<file path="config.mk">
export PLATFORM = asap7
export DESIGN_NAME = uart_rx_word_packer
export DESIGN_NICKNAME = d
export VERILOG_FILES = /design/src/rtl/uart_pkg.sv /design/src/rtl/uart_word_fifo.sv /design/src/rtl/uart_rx_word_packer.sv
export SDC_FILE = /design/constraint.sdc
export NUM_CORES = 1
export LEC_CHECK = 0
export ABC_CLOCK_PERIOD_IN_PS = 856
export BUFFER_PORTS_ARGS = -buffer_cell BUFx2_ASAP7_75t_R
export CAP_MARGIN = 20
export CELL_PAD_IN_SITES_DETAIL_PLACEMENT = 1
export CELL_PAD_IN_SITES_GLOBAL_PLACEMENT = 1
export CORE_MARGIN = 2
export CORE_UTILIZATION = 54
export CORNER = TC
export DETAILED_ROUTE_END_ITERATION = 8
export GPL_TIMING_DRIVEN = 0
export PLACE_DENSITY = 0.83
export SYNTH_ARGS = -nofsm -noshare
export SYNTH_HDL_FRONTEND = slang
export SYNTH_SLANG_ARGS = --single-unit
</file>
<file path="constraint.sdc">
# times in ps, capacitances in fF
create_clock -name clk -period 856 [get_ports clk]
set_input_delay 85.6 -clock clk [delete_from_list [all_inputs] [get_ports clk]]
set_output_delay 85.6 -clock clk [all_outputs]
set_load 0.5 [all_outputs]
</file>
<file path="src/rtl/uart_pkg.sv">
`default_nettype none
// ============================================================================
// Module   : uart_pkg
// Purpose  : Shared types for the UART receive word packer.
// Revision : 1.0
// ============================================================================
package uart_pkg;

  localparam int BYTES_PER_WORD = 4;

  typedef logic [7:0]  byte_t;
  typedef logic [31:0] word_t;

  typedef enum logic [1:0] {
    B0 = 2'd0,
    B1 = 2'd1,
    B2 = 2'd2,
    B3 = 2'd3
  } coll_state_e;

endpackage
`default_nettype wire

</file>
<file path="src/rtl/uart_word_fifo.sv">
`default_nettype none
// ============================================================================
// Module   : uart_word_fifo
// Purpose  : Word FIFO with push/pop/flush; output holds last head when empty.
// Revision : 1.0
// ============================================================================
module uart_word_fifo
  import uart_pkg::*;
#(
  parameter int DEPTH = 8
) (
  input  logic                     clk,
  input  logic                     rstn,
  input  logic                     flush,
  input  logic                     push,
  input  word_t                    push_data,
  input  logic                     pop,
  output word_t                    rdata,
  output logic                     full,
  output logic                     empty,
  output logic [$clog2(DEPTH):0]   count
);

  localparam int AW = $clog2(DEPTH);

  logic [AW-1:0] wr_ptr_q, wr_ptr_d;
  logic [AW-1:0] rd_ptr_q, rd_ptr_d;
  logic [AW:0]   count_q, count_d;
  word_t         last_q, last_d;
  word_t         mem_q [DEPTH];
  logic          do_push, do_pop;

  assign full    = (count_q == (AW+1)'(DEPTH));
  assign empty   = (count_q == '0);
  assign do_pop  = pop & ~empty & ~flush;
  // A full FIFO still accepts a word when the head leaves in the same cycle.
  assign do_push = push & ~flush & (~full | do_pop);

  always_comb begin
    wr_ptr_d = wr_ptr_q;
    rd_ptr_d = rd_ptr_q;
    count_d  = count_q;
    last_d   = empty ? last_q : mem_q[rd_ptr_q];
    if (flush) begin
      wr_ptr_d = '0;
      rd_ptr_d = '0;
      count_d  = '0;
    end else begin
      if (do_push) wr_ptr_d = wr_ptr_q + 1'b1;
      if (do_pop)  rd_ptr_d = rd_ptr_q + 1'b1;
      case ({do_push, do_pop})
        2'b10:   count_d = count_q + 1'b1;
        2'b01:   count_d = count_q - 1'b1;
        default: count_d = count_q;
      endcase
    end
  end

  always_ff @(posedge clk or negedge rstn) begin
    if (!rstn) begin
      wr_ptr_q <= '0;
      rd_ptr_q <= '0;
      count_q  <= '0;
      last_q   <= '0;
    end else begin
      wr_ptr_q <= wr_ptr_d;
      rd_ptr_q <= rd_ptr_d;
      count_q  <= count_d;
      last_q   <= last_d;
    end
  end

  always_ff @(posedge clk) begin
    if (do_push) mem_q[wr_ptr_q] <= push_data;
  end

  // Storage is only read while occupied, so unreset entries never reach rdata.
  assign rdata = empty ? last_q : mem_q[rd_ptr_q];
  assign count = count_q;

endmodule
`default_nettype wire

</file>
<file path="src/rtl/uart_rx_word_packer.sv">
`default_nettype none
// ============================================================================
// Module   : uart_rx_word_packer
// Purpose  : Packs received UART bytes little-endian into 32-bit FIFO words.
// Revision : 1.0
// ============================================================================
module uart_rx_word_packer
  import uart_pkg::*;
#(
  parameter int DEPTH = 8
) (
  input  logic                     clk,
  input  logic                     rstn,
  input  byte_t                    rdata,
  input  logic                     rdata_ready,
  input  logic                     ferr,
  input  logic                     flush,
  input  logic                     clr_err,
  output word_t                    wdata,
  output logic                     wvalid,
  input  logic                     wready,
  output logic [$clog2(DEPTH):0]   count,
  output logic [1:0]               byte_cnt,
  output logic                     ovf_err,
  output logic                     fr_err
);

  localparam int PW = (BYTES_PER_WORD - 1) * 8;

  coll_state_e   state_q, state_d;
  logic [PW-1:0] partial_q, partial_d;
  logic          ovf_q, ovf_d;
  logic          fr_q, fr_d;

  logic good_byte, bad_byte, word_done, pop_req, ovf_set;
  logic fifo_full, fifo_empty;

  assign good_byte = rdata_ready & ~ferr & ~flush;
  assign bad_byte  = rdata_ready &  ferr & ~flush;
  assign pop_req   = wvalid & wready;

  // State register
  always_ff @(posedge clk or negedge rstn) begin
    if (!rstn) state_q <= B0;
    else       state_q <= state_d;
  end

  // Next-state logic
  always_comb begin
    state_d = state_q;
    if (flush || bad_byte)
      state_d = B0;
    else if (good_byte)
      state_d = (state_q == B3) ? B0 : coll_state_e'(state_q + 2'd1);
  end

  // Output logic
  always_comb begin
    byte_cnt  = state_q;
    word_done = good_byte & (state_q == B3);
  end

  always_comb begin
    partial_d = partial_q;
    if (good_byte) begin
      case (state_q)
        B0:      partial_d[7:0]   = rdata;
        B1:      partial_d[15:8]  = rdata;
        B2:      partial_d[23:16] = rdata;
        default: partial_d        = partial_q;
      endcase
    end
  end

  // A word is lost only if the FIFO is full and the head is not leaving.
  assign ovf_set = word_done & fifo_full & ~(pop_req & ~fifo_empty);

  always_comb begin
    ovf_d = (ovf_q & ~clr_err) | ovf_set;
    fr_d  = (fr_q  & ~clr_err) | bad_byte;
  end

  always_ff @(posedge clk or negedge rstn) begin
    if (!rstn) begin
      partial_q <= '0;
      ovf_q     <= 1'b0;
      fr_q      <= 1'b0;
    end else begin
      partial_q <= partial_d;
      ovf_q     <= ovf_d;
      fr_q      <= fr_d;
    end
  end

  uart_word_fifo #(
    .DEPTH (DEPTH)
  ) u_fifo (
    .clk       (clk),
    .rstn      (rstn),
    .flush     (flush),
    .push      (word_done),
    .push_data ({rdata, partial_q}),
    .pop       (pop_req),
    .rdata     (wdata),
    .full      (fifo_full),
    .empty     (fifo_empty),
    .count     (count)
  );

  assign wvalid  = ~fifo_empty;
  assign ovf_err = ovf_q;
  assign fr_err  = fr_q;

endmodule
`default_nettype wire

</file>
# After elaboration in Yosys (flattened, before gate mapping)
# Memories as Yosys holds them, arrays and structs flattened.
# Index checks and enable logic that the tools add are counted.
[totals]
word_cells = 67
ram_bits = 256
reg_bits = 70
out_inout_bits = 41
memories = 1
inputBits = 15
[mem_list]
columns = ["memory", "words", "width", "read_ports", "rd_ports_with_merged_regs", "write_ports", "line_no", "text"]
rows = [
  ["u_fifo.mem_q", 8, 32, 1, 0, 1, "uart_word_fifo.sv:30", "word_t mem_q [DEPTH];"],
]
[op_classes]
n_bitwise = 23
eq_ne = 6
n_reduce_logical = 10
n_mux = 12
n_addsub = 5
[op_table]
columns = ["cell", "n"]
rows = [
  ["32-bit two-way mux", 1],
  ["1-bit AND", 14],
  ["3-bit two-way mux", 4],
  ["4-bit case mux with 2 select lines", 1],
  ["3-bit by 1-bit adder with 3-bit output, second input constant", 2],
  ["2-bit == test, second input constant", 3],
  ["2-bit two-way mux", 3],
  ["1-bit NOT", 6],
  ["2-bit AND reduction", 3],
  ["2-bit nonzero test", 3],
  ["4-bit by 1-bit adder with 4-bit output, second input constant", 1],
  ["2-bit by 1-bit == test with 1-bit output, second input constant", 2],
  ["4-bit == test, second input constant", 1],
  ["4-bit zero test", 1],
  ["4-bit two-way mux", 1],
  ["4-bit by 1-bit subtractor with 4-bit output, second input constant", 1],
  ["1-bit bitwise OR", 3],
  ["3-bit nonzero test", 1],
  ["2-bit by 1-bit adder with 2-bit output, second input constant", 1],
  ["2-bit zero test", 1],
  ["1-bit two-way mux", 2],
  ["1-bit logical OR", 1],
]

# Longest topological paths before layout
# Gate-level depths: netlist (run 1).
[logic_depth]
ltp_word = 10
mapped_depth = 9
ltp_nobuf = 7

# Hierarchy
# Synthesis (run 1) repeated with hierarchy kept, for this count alone.
[hier_totals]
hier_cells = 1643
hier_area_um2 = 217.519
[modules_own_cells]
columns = ["module", "instances", "cells_per_inst", "area_per_inst_um2", "seq_area_each_um2"]
rows = [
  ["uart_word_fifo", 1, 1513, 198.201, 90.571],
  ["uart_rx_word_packer", 1, 130, 19.318, 10.614],
]

# Least setup slack after synthesis (run 1)
# OpenSTA, ideal clock, no wires.
[synth_path]
path_kind = "reg-to-output"
start = "register u_fifo.rd_ptr_q[0]"
end = "output wdata[31]"
slack_ps = 508.0
n_path_buf = 3
arrival_ps = 262.4
required_ps = 770.4
path_stages_with_launch = 9
path_cell_list = "DFFASRHQNx1 > BUFx2 > BUFx2 > BUFx2 > NAND2x1 > OA211x2 > OR3x1 > AND3x1 > AO21x1"
[synth_between]
elab_chain_cells = 2
[synth_lines]
columns = ["element", "line_no", "text"]
rows = [
  ["from (decl)", "uart_word_fifo.sv:27", "logic [AW-1:0] rd_ptr_q, rd_ptr_d;"],
  ["from (signal assigned)", "uart_word_fifo.sv:67", "rd_ptr_q <= rd_ptr_d;"],
  ["memory read 8 x 32 bit", "n/a", ""],
  ["32-bit two-way mux", "uart_word_fifo.sv:78", "assign rdata = empty ? last_q : mem_q[rd_ptr_q];"],
  ["to (decl)", "uart_rx_word_packer.sv:19", "output word_t wdata,"],
]
# Every way passes these cells.

# Final worst setup path (run 1)
[layout_path]
start = "register u_fifo.rd_ptr_q[0]"
end = "output wdata[26]"
# Same word-level chain as after synthesis.

==> reports/qor.yml, run 1 <==
irDropWorstVdd_mv: 1.65
cts_tree: "done"
cts.sinks: 326
netlist-cell-type-count: 31
finalCritPeriodShare: 0.613
hpwl_mm: 3.98
grt_pass1_wl_mm: 8.40
max_freq_mhz: 1910
cts-buffers-inserted: 40
start_util: 0.551
min_to: "fr_err$_DFF_PN0_"
syn_inst: 1683
worst_pin_slew_ps: 127
startpoint_type: "flop"
grt_setup_unrepaired: "false"
routed-wl-m3_mm: 2.88
place_ws_ps: 442
layout_common_cells: "DFFHQNx1, AND2x2, AOI21x1"
slew_headroom: 0.603
finClkSkew_ps: 7.65
synth_area_um2: 222
yosysTopAreaCell: "DFFHQNx1"
holdPathStages: 3
overflow: 0
path_clk_slew_ps: 16
ys_ff_latch: 326
hp-start: "clr_err"
numPortBuffers: 54
setup_viol: 0
vias: 15700
design.die.area_um2: 590
core_um2: 404
routed_wl_mm: 5.66
r2r_end: "u_fifo.mem_q[4][16]$_DFFE_PP_"
htree_levels: 2
p_leak_nw: 239
timing.reg2reg.setup_slack_ps: 489
cts_hold_buf: 1
final_common_cell: "DFFHQNx1"
grt_use_total: 0.114
dr.pass1.iters: 4
fp.dieH_um: 24.3
cts_setup_buffers: 0
drt_iter0_markers: 315
ys.flop_type: "DFFHQNx1"
cp_max_fo: 10
crit_required_ps: 770
m2Wirelength_mm: 2.10
placedCellCount: 1956
r2r_cells: 7
area_growth_pct: 9.95
endpoint_kind: "primary output"
crit_arrival_ps: 439
ctsResizeCount: 0
wl_per_cell_um: 2.79
synth_xor_area_frac: 0.00144
cts_root_buf: "BUFx4"
grt_max_degree: 26
netlist.area_leader.share: 0.336
stdcell_count: 2028
worstSetupPathType: "reg2out"
r2r_start: "u_fifo.count[0]$_DFFE_PN0P_"
async_flop_share: 0.215
whs_ps: 10.4
antenna_cells: 0
power_density_nw_per_um2: 5310
final_nets: 1867
maxSlewViolCount: 0
hold_viol_final: 0
synth_comb_area_leader: "compound AO/OA/AOI/OAI gates"
postRouteAntennaNets: 0
setup_slack_ps: 331
die_w_um: 24.3
insertion_delay_ps: 100
gp_congestion: 0.589
finalSetupTns_ps: 0
via_per_inst: 7.73
ioPinCount: 56
cts_max_path_buffers: 3
yosys.area_share.simple: 0.223
rows: 74
max_cap_viol_count: 0
ys_seq_area_frac: 0.455
drc: 0
period_minus_slack_ps: 525
dr_wl_m4_um: 568
synthAdderAreaFrac: 0.000918
drive_gt1_frac: 0.387
grt_pass1_vias: 14600
ys_top_cells_by_area: "DFFHQNx1, DFFASRHQNx1, AOI21x1, AND2x2, NAND2x1"
hold_class: "in2reg"
synth_compound_area_frac: 0.230
syn_avg_cell_area_um2: 0.132
status: "complete, no violations"
nFillCells: 2976
ys_warn_count: 1
[per-stage QoR]
stage           util  power (mW)  instance area, um^2
6_report       0.606        1.30                  245
5_1_grt        0.606        1.34                  245
4_1_cts        0.606        1.30                  245
3_5_place_dp   0.581       0.933                  234
3_3_place_gp   0.579       0.928                  234
2_1_floorplan      -       0.811                  225
[kinds of logic after synthesis]
family | Yosys count
fa+ha+maj | 1
buf+inv | 332
xor+xnor | 2
compound gates | 460
flops | 326
simple gates | 561
other cells | 1
[flip-flops by register name, summed over array words and instances (netlist names)]
register	count
u_fifo.mem_q	256
u_fifo.last_q	32
partial_q	24
u_fifo.count	4
u_fifo.rd_ptr_q	3
u_fifo.wr_ptr_q	3
byte_cnt	2
fr_err	1
ovf_err	1
[how the worst max path moves through the flow]
stage | from | endpoint | slack (ps)
CTS | u_fifo.rd_ptr_q[0]$_DFFE_PN0P_ | wdata[26] | 332
global placement | u_fifo.rd_ptr_q[0]$_DFFE_PN0P_ | wdata[26] | 445
floorplan | u_fifo.rd_ptr_q[0]$_DFFE_PN0P_ | wdata[31] | 508
finish | u_fifo.rd_ptr_q[0]$_DFFE_PN0P_ | wdata[26] | 331
global route | u_fifo.rd_ptr_q[0]$_DFFE_PN0P_ | wdata[26] | 315
detailed placement | u_fifo.rd_ptr_q[0]$_DFFE_PN0P_ | wdata[26] | 442
[synthesized netlist by cell type, types with 6 or more instances]
| cell | count |
|---|---|
| DFFHQNx1 | 256 |
| AND2x2 | 232 |
| AOI21x1 | 192 |
| NAND2x1 | 189 |
| INVx1 | 174 |
| OA211x2 | 131 |
| BUFx2 | 117 |
| DFFASRHQNx1 | 70 |
| OR3x1 | 70 |
| OA21x2 | 57 |
| AO21x1 | 55 |
| AND3x1 | 39 |
| BUFx3 | 31 |
| AO21x2 | 17 |
| AND4x1 | 9 |
| OR5x1 | 8 |
| OR4x1 | 6 |
[worst max-delay path: stages, from the launching register on]
cell and delay (ps):
DFFASRHQNx1 54, BUFx2 31, BUFx2 40, BUFx2 53, NAND2x1 14, OA211x2 38, OR3x1 32, AND3x1 18
AO21x1 27, BUFx2 23
[power by group]
group	internal [mW]	switching, mW	leakage, nW	total, mW
sequential	0.494	0.0132	67.4	0.507
clock	0.217	0.162	13.2	0.378
combinational	0.179	0.234	158	0.413
[layout make-up]
type / instances / area (um^2) / share of cell area
inverters: 179 / 7.90 / 0.0323
well taps: 148 / 4.32 / 0.0176
clock buffers: 71 / 10.1 / 0.0414
repair buffers: 57 / 4.65 / 0.0190
multi-input cells: 1024 / 101 / 0.414
plain buffers: 153 / 12.0 / 0.0490
tie cells: 70 / 3.06 / 0.0125
flip-flops and latches: 326 / 101 / 0.414
[layer usage]
layer  share of wire  track usage  vias up
M1                 -            -     5774
M2              0.37        0.258     8909
M3              0.51        0.248      898
M4              0.10       0.0259       97
M5             0.020       0.0201        4
M6                 0            0        0
M7                 0            0        -
Power figures use the tool's default switching activity.
==> run 2, diff against run 1 <==
--- a/config.mk
+++ b/config.mk
@@ -5,17 +5,17 @@
 export SDC_FILE = /design/constraint.sdc
 export NUM_CORES = 1
 export LEC_CHECK = 0
-export ABC_CLOCK_PERIOD_IN_PS = 856
+export ABC_CLOCK_PERIOD_IN_PS = 460
 export BUFFER_PORTS_ARGS = -buffer_cell BUFx2_ASAP7_75t_R
 export CAP_MARGIN = 20
 export CELL_PAD_IN_SITES_DETAIL_PLACEMENT = 1
 export CELL_PAD_IN_SITES_GLOBAL_PLACEMENT = 1
 export CORE_MARGIN = 2
-export CORE_UTILIZATION = 54
+export CORE_UTILIZATION = 45
 export CORNER = TC
 export DETAILED_ROUTE_END_ITERATION = 8
 export GPL_TIMING_DRIVEN = 0
-export PLACE_DENSITY = 0.83
+export PLACE_DENSITY = 0.74
 export SYNTH_ARGS = -nofsm -noshare
 export SYNTH_HDL_FRONTEND = slang
 export SYNTH_SLANG_ARGS = --single-unit
==> constraint.sdc (replaced) <==
# times in ps, capacitances in fF
create_clock -name clk -period 460 [get_ports clk]
set_input_delay 46 -clock clk [delete_from_list [all_inputs] [get_ports clk]]
set_output_delay 46 -clock clk [all_outputs]
set_load 0.5 [all_outputs]
==> run 2 against run 1 <==
  * Non-clock buffer count increased by 25
  * Total power increased by 83%
  * Largest cell class unchanged
  * Worst setup slack got worse by 320 ps
  * First-iteration DRC count shrank 26%
  * Critical endpoint is now wdata[24]
  * Via count fell by 0.54%
  * Design area rose by 0.26%
  * Critical path type unchanged
  * Critical path depth down 2
  * Combinational power is 92% higher
  * Sequential share of layout area fell by 0.11 points
  * Die area grew 17%
==> reports/qor.yml, run 2 (synthesis results as in run 1) <==
max_freq_mhz: 2220
design.die.area_um2: 688
path_clk_slew_ps: 16
r2r_start: "u_fifo.count[0]$_DFFE_PN0P_"
vias: 15600
postRouteAntennaNets: 0
endpoint: "wdata[24]"
htree_levels: 1
grt_max_degree: 29
cpMaxStageDelayCell: "DFFASRHQNx1"
finalCritPeriodShare: 0.980
nFillCells: 3218
r2r_cells: 8
largest-register: "u_fifo.mem_q"
drc: 0
grt_pass1_wl_mm: 8.50
final_nets: 1871
m2Wirelength_mm: 2.36
status: "complete, no violations"
ioPinCount: 56
die_w_um: 26.2
core_um2: 484
layout_common_cells: "DFFHQNx1, AND2x2, AOI21x1"
finalSetupTns_ps: 0
hold_viol_final: 0
area_growth_pct: 10.2
irDropWorstVdd_mv: 4.09
slew_headroom: 0.724
numPortBuffers: 54
hold_class: "in2reg"
worst_pin_slew_ps: 88.4
switchingPower_mw: 0.761
hp-start: "rdata[3]"
grtUsagem2: 0.234
path_cells: "BUFx2 > BUFx2 > OA211x2 > OR3x1 > AND3x1 > AO21x1 > BUFx2"
path_depth: 7
max_cap_viol_count: 0
gp_congestion: 0.568
r2r_end: "u_fifo.mem_q[4][11]$_DFFE_PP_"
startpoint_type: "flop"
finClkSkew_ps: 8.60
power_density_nw_per_um2: 9710
whs_ps: 5.46
grt_setup_unrepaired: "false"
multi_input_area_um2: 101
crit_arrival_ps: 405
via_per_inst: 7.69
cts.sinks: 326
top_regs: "u_fifo.mem_q (256), u_fifo.last_q (32), partial_q (24)"
fp.dieH_um: 26.2
rows: 81
final_common_cell: "DFFHQNx1"
insertion_delay_ps: 89
start_util: 0.459
largest_reg_flops: 256
period_minus_slack_ps: 451
dr.pass1.iters: 4
routed_wl_mm: 5.82
grt_use_total: 0.0985
maxSlewViolCount: 0
cpLargestDelayFamily: "buffers and inverters"
crit_top_cell: "BUFx2"
ff_latch_area_um2: 101
crit_required_ps: 414
seq_power_share: 0.394
p_sw_frac: 0.320
power_mw: 2.38
drive_gt1_frac: 0.384
antenna_cells: 0
setup_viol: 0
cpPeakStageDelay_ps: 74
worstSetupPathType: "reg2out"
grtUsagem3: 0.209
overflow: 0
grt_use_m4: 0.0187
cts_root_buf: "BUFx8"
cp_max_fo: 10
p_leak_nw: 241
hpwl_mm: 4.04
endpoint_kind: "primary output"
startpoint: "u_fifo.rd_ptr_q[1]$_DFFE_PN0P_"
gr-max-usage-layer: "M2"
cts_tree: "done"
cts_max_path_buffers: 3
power_frac_clock: 0.272
routed-wl-m3_mm: 2.89
dr_wl_m4_um: 487
internal_power_mw: 1.62
crit_buf_inv: 3
cts-buffers-inserted: 19
pwr-share-comb: 0.334
timing.reg2reg.setup_slack_ps: 95
grt_pass1_vias: 14400
drt_iter0_markers: 233
wl_per_cell_um: 2.87
[run 2: changes by cell type in the layout (fill, tap and decap cells not counted)]
cell     change
BUFx6f       +1
BUFx2        -9
BUFx4        -4
BUFx10       -3
BUFx8       -35
BUFx16f     +16
BUFx3       +10
INVx1        -2
BUFx4f       +7
INVx3        +2
BUFx24       +2
INVx2        +2
[run 2: worst register-to-register path, delay by kind of cell, from the launching register on]
kind,cells,stage delay [ps]
buffers and inverters,3,100
flip-flops,1,64
AO/OA/AOI/OAI,2,55
AND/OR/NAND/NOR,3,129
[run 2: power by group through the flow]
stage / sequential [mW] / clock (mW) / combinational, mW
global route: 0.939 / 0.676 / 0.836
floorplan: 0.965 / 0 / 0.545
finish: 0.938 / 0.648 / 0.794
CTS: 0.940 / 0.655 / 0.796
global placement: 0.968 / 0 / 0.771
detailed placement: 0.968 / 0 / 0.775
[run 2: layout make-up]
class | instances | area share
Tie cell | 70 | 0.0125
Timing Repair Buffer | 83 | 0.0269
Clock buffer | 31 | 0.0318
Tap cell | 162 | 0.0193
Multi-Input combinational cell | 1024 | 0.413
Clock inverter | 2 | 0.000595
Buffer | 152 | 0.0507
Inverter | 179 | 0.0324
Sequential cell | 326 | 0.413
[run 2: what timing repair did]
item / in CTS / in global routing
endpoints found under the hold margin: 27 / 0
setup endpoints to repair: 32 / 30
hold buffers: 24 / 0
gates resized for setup: 14 / 14
setup buffers: 3 / 0
[run 2: worst min path at each step]
stage,slack [ps],endpoint,cells past startpoint
floorplan,25,byte_cnt[0]$_DFFE_PN0P_,0
global placement,66,u_fifo.mem_q[3][9]$_DFFE_PP_,2
detailed placement,65,u_fifo.last_q[16]$_DFF_PN0_,1
CTS,0.4,u_fifo.mem_q[7][27]$_DFFE_PP_,3
global route,2,u_fifo.mem_q[7][27]$_DFFE_PP_,3
finish,5,u_fifo.mem_q[7][27]$_DFFE_PP_,3
[run 2: metal layers]
| layer | up-vias | share of wire |
|---|---|---|
| M6 | 0 | 0 |
| M1 | 5765 | - |
| M7 | - | 0 |
| M3 | 733 | 0.50 |
| M2 | 9023 | 0.40 |
| M4 | 76 | 0.084 |
| M5 | 0 | 0.015 |
[run 2: stage by stage]
| stage | area (um^2) | cells | util | worst slack, ps |
|---|---|---|---|---|
| after detailed placement | 235 | 1970 | 0.485 | 82.3 |
| after floorplan | 225 | 1752 | - | 131 |
| final | 245 | 2029 | 0.506 | 9.25 |
| after CTS | 245 | 2030 | 0.506 | 0.0303 |
| after global routing | 245 | 2029 | 0.506 | 0.232 |
| after global placement | 234 | 1968 | 0.483 | 85.1 |
==> run 3, diff against run 2 <==
--- a/config.mk
+++ b/config.mk
@@ -6,16 +6,16 @@
 export NUM_CORES = 1
 export LEC_CHECK = 0
 export ABC_CLOCK_PERIOD_IN_PS = 460
-export BUFFER_PORTS_ARGS = -buffer_cell BUFx2_ASAP7_75t_R
 export CAP_MARGIN = 20
 export CELL_PAD_IN_SITES_DETAIL_PLACEMENT = 1
 export CELL_PAD_IN_SITES_GLOBAL_PLACEMENT = 1
 export CORE_MARGIN = 2
-export CORE_UTILIZATION = 45
+export CORE_UTILIZATION = 46
 export CORNER = TC
 export DETAILED_ROUTE_END_ITERATION = 8
+export DONT_BUFFER_PORTS = 1
 export GPL_TIMING_DRIVEN = 0
-export PLACE_DENSITY = 0.74
+export PLACE_DENSITY = 0.78
 export SYNTH_ARGS = -nofsm -noshare
 export SYNTH_HDL_FRONTEND = slang
 export SYNTH_SLANG_ARGS = --single-unit
==> constraint.sdc (replaced) <==
# times in ps, capacitances in fF
create_clock -name clk -period 460 [get_ports clk]
set_input_delay 46 -clock clk [delete_from_list [all_inputs] [get_ports clk]]
set_output_delay 46 -clock clk [all_outputs]
set_load 10 [all_outputs]
==> run 3 against run 2 <==
  * Design area is 1.3% lower
  * Clock skew is 0.73 ps higher
  * Sequential power hardly changed
  * Worst setup slack better by 0.57 ps
  * Via count is 0.26% lower
  * Clock power is 4.3% lower
  * Cell count is 2.1% lower
  * Core utilization is 0.49 points higher
  * Sequential share of layout area is 0.53 points higher
==> reports/qor.yml, run 3 (synthesis results as in run 1) <==
setup_viol: 0
seq_power_share: 0.362
fp.dieH_um: 26.0
postRouteAntennaNets: 0
endpoint_kind: "primary output"
worstSetupPathType: "reg2out"
stdcell_count: 1986
wl_per_cell_um: 2.91
routed-wl-m3_mm: 2.89
layout_common_cells: "DFFHQNx1, AND2x2, AOI21x1"
hpwl_mm: 3.96
m2Wirelength_mm: 2.19
grt_pass1_wl_mm: 8.46
cts.sinks: 326
r2r_start: "byte_cnt[0]$_DFFE_PN0P_"
worst_pin_slew_ps: 152
slew_headroom: 0.526
core_um2: 474
drt_iter0_markers: 328
dr_wl_m4_um: 565
start_util: 0.470
startpoint_type: "flop"
largest_reg_flops: 256
r2r_end: "u_fifo.mem_q[1][26]$_DFFE_PP_"
hold_class: "in2reg"
area_growth_pct: 8.84
setup_slack_ps: 9.82
drive_gt1_frac: 0.388
p_sw_frac: 0.402
final_nets: 1830
hp-start: "rdata[3]"
switchingPower_mw: 1.04
status: "complete, no violations"
gp_congestion: 0.582
pwr-share-comb: 0.399
final_common_cell: "DFFHQNx1"
cp_max_fo: 10
crit_required_ps: 414
grt_setup_unrepaired: "false"
numPortBuffers: 0
cts-buffers-inserted: 19
die_w_um: 26.0
power_density_nw_per_um2: 10700
power_frac_clock: 0.239
maxSlewViolCount: 0
path_clk_slew_ps: 18
largest-register: "u_fifo.mem_q"
htree_levels: 1
rows: 80
timing.reg2reg.setup_slack_ps: 70
insertion_delay_ps: 92
vias: 15600
drc: 0
dr.pass1.iters: 4
p_leak_nw: 238
min_to: "u_fifo.mem_q[6][27]$_DFFE_PP_"
cts_root_buf: "BUFx8"
antenna_cells: 0
r2r_cells: 6
finClkSkew_ps: 9.33
irDropWorstVdd_mv: 6.01
cts_max_path_buffers: 3
max_cap_viol_count: 0
grt_use_total: 0.101
overflow: 0
cts_tree: "done"
max_freq_mhz: 2220
design.die.area_um2: 675
finalSetupTns_ps: 0
place_ws_ps: 51.2
internal_power_mw: 1.55
grt_pass1_vias: 14200
placedCellCount: 1912
grt_max_degree: 71
top_regs: "u_fifo.mem_q (256), u_fifo.last_q (32), partial_q (24)"
finalCritPeriodShare: 0.979
via_per_inst: 7.83
ioPinCount: 56
routed_wl_mm: 5.77
crit_arrival_ps: 404
hold_viol_final: 0
period_minus_slack_ps: 450
holdPathStages: 2
## run 3: cell types whose count changed in the layout (fill, tap and decap cells not counted)
cell and change:
AO21x1 -32, AO21x2 +32, BUFx16f -2, BUFx2 -43, BUFx24 -2, BUFx3 +2, BUFx4f -1, BUFx8 +4
CKINVDCx8 +1, INVx3 -1, INVx8 +1
## run 3: cell type report
type                       count  area, um^2
inverter                     179        7.93
clock inverter                 3       0.539
tie                           70        3.06
multi-input combinational   1024         102
fill                        3102         232
timing repair buffer          42        3.31
sequential                   326         101
clock buffer                  30        7.10
tap                          160        4.67
buffer                       152        12.5
## run 3: what timing repair did
action / 4_1_cts / 5_1_grt
pin swaps: 0 / 0
hold buffers: 36 / 3
endpoints found under the hold margin: 117 / 16
cloned: 0 / 0
setup buffers: 3 / 0
setup endpoints to repair: 32 / 32
## run 3: worst max path at each step
stage,from,to,depth (start not counted)
6_report,u_fifo.rd_ptr_q[0]$_DFFE_PN0P_,wdata[0],8
5_1_grt,u_fifo.rd_ptr_q[0]$_DFFE_PN0P_,wdata[21],7
4_1_cts,u_fifo.rd_ptr_q[0]$_DFFE_PN0P_,wdata[0],7
3_5_place_dp,u_fifo.count[0]$_DFFE_PN0P_,wdata[24],6
3_3_place_gp,u_fifo.count[0]$_DFFE_PN0P_,wdata[24],6
2_1_floorplan,u_fifo.count[0]$_DFFE_PN0P_,wdata[22],6
## run 3: metrics by stage
| stage | power [mW] | cell area (um^2) | utilization | hold WS (ps) |
|---|---|---|---|---|
| floorplan | 1.80 | 225 | - | 24.8 |
| global placement | 1.94 | 230 | 0.486 | 29.0 |
| detailed placement | 1.95 | 230 | 0.486 | 29.1 |
| CTS | 2.60 | 242 | 0.510 | 0.0493 |
| global route | 2.65 | 242 | 0.511 | 0.657 |
| finish | 2.59 | 242 | 0.511 | 4.88 |
## run 3: routing by layer
| metal | GRT usage | part of all wire | vias to the layer above |
|---|---|---|---|
| M4 | 0.0228 | 0.098 | 95 |
| M7 | 0 | 0 | - |
| M1 | - | - | 5683 |
| M5 | 0.0165 | 0.022 | 0 |
| M6 | 0 | 0 | 0 |
| M2 | 0.233 | 0.38 | 8974 |
| M3 | 0.215 | 0.50 | 805 |
## run 3: power groups by stage
stage	clock network (mW)	logic [mW]	registers [mW]
6_report	0.620	1.03	0.939
3_5_place_dp	0	0.980	0.969
4_1_cts	0.622	1.03	0.941
2_1_floorplan	0	0.838	0.965
5_1_grt	0.645	1.07	0.941
3_3_place_gp	0	0.974	0.968
## run 3: critical path, stage by stage, from the launching register on
cell,delay [ps]
DFFASRHQNx1,62
BUFx3,30
BUFx4f,31
BUFx4f,36
NAND2x1,13
OA211x2,36
OR3x1,30
AND3x1,23
AO21x2,46
